File: src/rtl/rev_cnt_pkg.sv
// Shared types and constants for the reversible-counter display stage.
package rev_cnt_pkg;

  localparam int NUM_DIGITS = 4;
  localparam logic [7:0] SEG_BLANK = 8'hFF;

  typedef enum logic {BLANK, SCAN} state_t;

  // Active-low segment pattern {g,f,e,d,c,b,a} for one hex nibble.
  function automatic logic [6:0] hex_to_seg(input logic [3:0] nib);
    logic [6:0] pat;
    pat = 7'h7F;
    case (nib)
      4'h0: pat = 7'h40;
      4'h1: pat = 7'h79;
      4'h2: pat = 7'h24;
      4'h3: pat = 7'h30;
      4'h4: pat = 7'h19;
      4'h5: pat = 7'h12;
      4'h6: pat = 7'h02;
      4'h7: pat = 7'h78;
      4'h8: pat = 7'h00;
      4'h9: pat = 7'h10;
      4'hA: pat = 7'h08;
      4'hB: pat = 7'h03;
      4'hC: pat = 7'h46;
      4'hD: pat = 7'h21;
      4'hE: pat = 7'h06;
      4'hF: pat = 7'h0E;
    endcase
    return pat;
  endfunction

endpackage

File: src/rtl/hex7seg_dec.sv
// Combinational hex nibble to active-low 7-segment decoder.
module hex7seg_dec
  import rev_cnt_pkg::*;
(
  input  logic [3:0] nibble,
  output logic [6:0] seg
);

  assign seg = hex_to_seg(nibble);

endmodule

File: src/rtl/rev_cnt_disp.sv
// 4-digit multiplexed hex display and wrap-event monitor for the reversible counter.
// Optional build macro: LEADING_ZERO_BLANK_EN blanks leading zero digits 3..1.
module rev_cnt_disp
  import rev_cnt_pkg::*;
#(
  parameter int SCAN_DIV = 50000,
  parameter int WRAP_W   = 8
) (
  input  logic              clk,
  input  logic              rst_n,
  input  logic [15:0]       cnt,
  input  logic              rc,
  input  logic              s,
  input  logic              wrap_clr,
  output logic [3:0]        an,
  output logic [7:0]        seg,
  output logic [WRAP_W-1:0] wrap_cnt,
  output logic              wrap_flag
);

  localparam int PRESC_W = $clog2(SCAN_DIV);
  localparam int IDX_W   = $clog2(NUM_DIGITS);
  localparam logic [PRESC_W-1:0] PRESC_MAX = PRESC_W'(SCAN_DIV - 1);
  localparam logic [IDX_W-1:0]   IDX_LAST  = IDX_W'(NUM_DIGITS - 1);
  localparam logic [WRAP_W-1:0]  WRAP_MAX  = '1;

  logic [PRESC_W-1:0] presc;
  logic               tick;
  logic [IDX_W-1:0]   idx;
  logic [15:0]        snap;
  state_t             state;
  logic [3:0]         nibble;
  logic [6:0]         dec_seg;
  logic               lead_blank;
  logic [3:0]         an_next;
  logic [7:0]         seg_next;

  assign tick = (presc == PRESC_MAX);

  always_ff @(posedge clk) begin
    if (!rst_n)
      presc <= '0;
    else if (tick)
      presc <= '0;
    else
      presc <= presc + PRESC_W'(1);
  end

  assign nibble = snap[{idx, 2'b00} +: 4];

  hex7seg_dec u_dec (
    .nibble (nibble),
    .seg    (dec_seg)
  );

`ifdef LEADING_ZERO_BLANK_EN
  // A digit is blank when it and every more significant digit are zero.
  always_comb begin
    case (idx)
      2'd1:    lead_blank = (snap[15:4]  == 12'h000);
      2'd2:    lead_blank = (snap[15:8]  == 8'h00);
      2'd3:    lead_blank = (snap[15:12] == 4'h0);
      default: lead_blank = 1'b0;
    endcase
  end
`else
  assign lead_blank = 1'b0;
`endif

  always_comb begin
    an_next  = 4'hF;
    seg_next = SEG_BLANK;
    if (state == SCAN) begin
      an_next = ~(4'b0001 << idx);
      if (!lead_blank)
        seg_next = {~((idx == '0) && !s), dec_seg};
    end
  end

  // snap is reloaded only when the scan rolls back to digit 0, so a frame is coherent.
  always_ff @(posedge clk) begin
    if (!rst_n) begin
      state <= BLANK;
      idx   <= '0;
      snap  <= '0;
      an    <= 4'hF;
      seg   <= SEG_BLANK;
    end else begin
      an  <= an_next;
      seg <= seg_next;
      case (state)
        BLANK: begin
          if (tick) begin
            snap  <= cnt;
            idx   <= '0;
            state <= SCAN;
          end
        end
        SCAN: begin
          if (tick) begin
            idx <= idx + IDX_W'(1);
            if (idx == IDX_LAST)
              snap <= cnt;
          end
        end
      endcase
    end
  end

  // A clear coinciding with an event keeps that event, so the count restarts at one.
  always_ff @(posedge clk) begin
    if (!rst_n) begin
      wrap_cnt  <= '0;
      wrap_flag <= 1'b0;
    end else if (wrap_clr) begin
      wrap_cnt  <= WRAP_W'(rc);
      wrap_flag <= rc;
    end else if (rc) begin
      wrap_flag <= 1'b1;
      if (wrap_cnt != WRAP_MAX)
        wrap_cnt <= wrap_cnt + WRAP_W'(1);
    end
  end

endmodule

File: config.mk
export PLATFORM = asap7
export DESIGN_NAME = rev_cnt_disp
export DESIGN_NICKNAME = d
export VERILOG_FILES = /design/src/rtl/rev_cnt_pkg.sv /design/src/rtl/hex7seg_dec.sv /design/src/rtl/rev_cnt_disp.sv
export SDC_FILE = /design/constraint.sdc
export NUM_CORES = 1
export LEC_CHECK = 0
export BUFFER_PORTS_ARGS = -buffer_cell BUFx4_ASAP7_75t_R
export CAP_MARGIN = 20
export CORE_MARGIN = 0.75
export CORE_UTILIZATION = 50
export CORNER = BC
export DETAILED_ROUTE_END_ITERATION = 10
export GPL_ROUTABILITY_DRIVEN = 1
export PLACE_DENSITY = 0.75
export SYNTH_ARGS = -nofsm -noshare
export SYNTH_HDL_FRONTEND = slang
export SYNTH_SLANG_ARGS = --single-unit
export TNS_END_PERCENT = 50
File: constraint.sdc
# times in ps, capacitances in fF
create_clock -name clk -period 210 [get_ports clk]
set_input_delay 0 -clock clk [delete_from_list [all_inputs] [get_ports clk]]
set_output_delay 0 -clock clk [all_outputs]
set_load 2 [all_outputs]
==> impl_metrics.csv <==
group,metric,value,unit
route,route.detailed.drc,0,
final_layout,utilization,64.63,%
synthesis,ys_seq_area_share,41.87,%
route,wl_m2,276,um
final_layout,areaGrowthSynthToFinish,26.02,%
route,m4WireLength,41,um
final_layout,final_cell_area,49.15,um^2
power,p_total,0.7050,mW
place,dp_hpwl,437.4,um
synthesis,synth_seq_cells,56,
timing,fin_crit,202.2,ps
route,top_layer,"M5",
synthesis,syn_inst,290,
power,leakage,33.55,nW
die,core,76.05,um^2
grt,grt_use_total,7.536,%
synthesis,syn_avg_cell_area,0.1345,um^2
clocking,numClockSinks,56,
final_layout,antennaDiodeCount,0,
route,firstDrtPassIters,3,
timing,period_share,96.28,%
route,drt-wirelength-per-cell,1.430,um
die,pin_count,42,
synthesis,ys.flop_type,"DFFHQNx1",
die,die_h,10.33,um
final_layout,layout-drive-gt1-share,47.53,%
place,place_congestion,0.5616,
critical_path,r2r_slack,8,ps
die,row_count,32,
critical_path,end_kind,"register",
route,ant_nets,0,
route,dr_total_vias,2766,
timing,relSlewSlack,84.61,%
grt,grt_max_degree,34,
grt,grt_pass1_wl,1.097,mm
critical_path,cp.required,245,ps
route,dr_wl_m3,311,um
timing,skew,5.531,ps
final_layout,num-fill-cells,400,
clocking,cts_buffers,5,
worst_hold_path,hold_path_class,"in -> reg",
timing,drv_slew,0,
synthesis,syn_nets,311,
timing,fmax,4946,MHz
synthesis,async_flop_share,0,%
clocking,cts_max_path_buffers,2,
synthesis,yosysTopAreaCell,"DFFHQNx1",
synthesis,synth_top_area_share,41.87,%
timing,setup_viol,0,
timing,worst_slack,7.803,ps
clocking,cts_root_buf,"BUFx2",
outcome,status,"completed",
clocking,clk_latency,45,ps
synthesis,ys_warn_count,2,
die,die_w,10.33,um
critical_path,worstPathArrival,238,ps
grt,overflow,0,
clocking,clk_pin_slew_worst_paths,39,ps
place,postPlaceCellArea,44.63,um^2
critical_path,cp-start-kind,"register",
final_layout,num-nets-final,405,
critical_path,path_max_fanout,33,
grt,grt_pass1_vias,2602,
synthesis,synth.distinct_cells,38,
die,die-area,106.7,um^2
place,portBuffers,41,
clocking,htreeDepth,2,
final_layout,register_area,16.34,um^2
synthesis,synth_most_common_cell,"DFFHQNx1",
flow_run,maxCapViolations,0,
die,start_util,51.29,%
synthesis,synth_area,39.00,um^2
synthesis,synthTopCellsByCount,"DFFHQNx1, INVx1, NAND2x1, OA211x2, AND2x2",
timing,hold_violations,0,
critical_path,crit_type,"reg -> reg",
route,viasPerCell,6.160,
place,dp_slack,9.309,ps
route,postRouteWirelength,642,um
clocking,cts_tree,"done",
final_layout,multiInputGateArea,19.36,um^2
power,power_density,14340,nW/um^2
route,drtIter0Drc,41,
power,ir_drop,0.003916,V
timing,tightest_slew,49.24,ps
synthesis,synthTopCellsByArea,"DFFHQNx1, OA211x2, NAND2x1, INVx1, AND2x2",
==> worst paths after layout <==
check,from,to,cells past startpoint
setup reg to reg,presc[2],snap[9],5
hold / removal,cnt[5],snap[5],4
setup / recovery,presc[2],snap[9],5
hold reg to reg,wrap_cnt[7],wrap_cnt[7],1
==> through the flow <==
stage	setup TNS [ps]	hold WS, ps	std cells
detailed placement	0	22.41	393
global placement	0	22.25	393
finish	0	1.643	449
CTS	0	0.01978	445
floorplan	0	5.240	290
global route	-0.8775	0.05482	449
==> flip-flops by register name, summed over array words and instances (netlist names) <==
register	flops
presc	16
snap	16
seg	8
wrap_cnt	8
an	4
idx	2
state	1
wrap_flag	1
==> worst max-delay path, cell delays in order, from the launching register on <==
cell and delay, ps:
DFFHQNx1 48, OR4x2 42, OR5x1 37, BUFx6f 23, NAND2x1 13, OA211x2 21
==> cell families (layout without fill, tap and decap cells) <==
logic type | count (synthesis) | count (layout) | share of synthesized area (%)
flip-flops | 56 | 56 | 41.87
buffers and inverters | 56 | 151 | 8.486
adder cells (fa/ha/maj) | 1 | 1 | 0.3364
AND/OR/NAND/NOR | 105 | 105 | 24.93
XOR/XNOR | 7 | 7 | 2.916
AO/OA/AOI/OAI | 65 | 65 | 21.46
==> power breakdown <==
part / internal, mW / switching [mW] / total, mW / leakage (nW)
clock: 0.105 / 0.139 / 0.244 / 0.821
combinational: 0.0368 / 0.0191 / 0.0559 / 24.0
sequential: 0.403 / 0.00191 / 0.405 / 8.76
total: 0.545 / 0.160 / 0.705 / 33.5
==> layer usage <==
metal | vias to the layer above | track usage, %
M7 | - | 0
M6 | 0 | 0
M5 | 0 | 1.641
M4 | 18 | 2.172
M3 | 123 | 14.92
M2 | 1445 | 17.70
M1 | 1180 | -
==> layout make-up <==
| class | instances | area share [%] |
|---|---|---|
| well taps | 64 | 3.797 |
| clock buffers | 6 | 1.632 |
| flip-flops and latches | 56 | 33.25 |
| repair buffers | 98 | 17.50 |
| inverters | 45 | 4.034 |
| multi-input cells | 178 | 39.39 |
| clock inverters | 2 | 0.3856 |
==> timing repair <==
item | CTS | global route
endpoints found under the hold margin | 29 | 3
hold buffers | 44 | 3
endpoints found under the setup margin | 0 | 11
resized for setup | 0 | 1
setup buffers | 0 | 1
==> placed cells by master (no fill, tap or decap), types with 2 or more instances in the layout <==
cell,netlist,final
DFFHQNx1,56,55
BUFx2,3,52
INVx1,44,44
BUFx4,0,41
NAND2x1,30,30
OA211x2,27,27
AND2x2,18,18
AND3x1,14,14
OR3x1,12,12
AO21x1,9,9
OR4x1,8,8
BUFx3,3,8
AOI211x1,7,7
OA21x2,6,6
AO221x1,6,6
NOR2x1,5,5
OR2x2,5,5
AND4x1,4,4
AO211x2,4,4
XNOR2x2,4,4
OAI21x1,3,3
XOR2x2,2,2
BUFx6f,4,2
No activity file was read; power rests on OpenSTA's default activity.
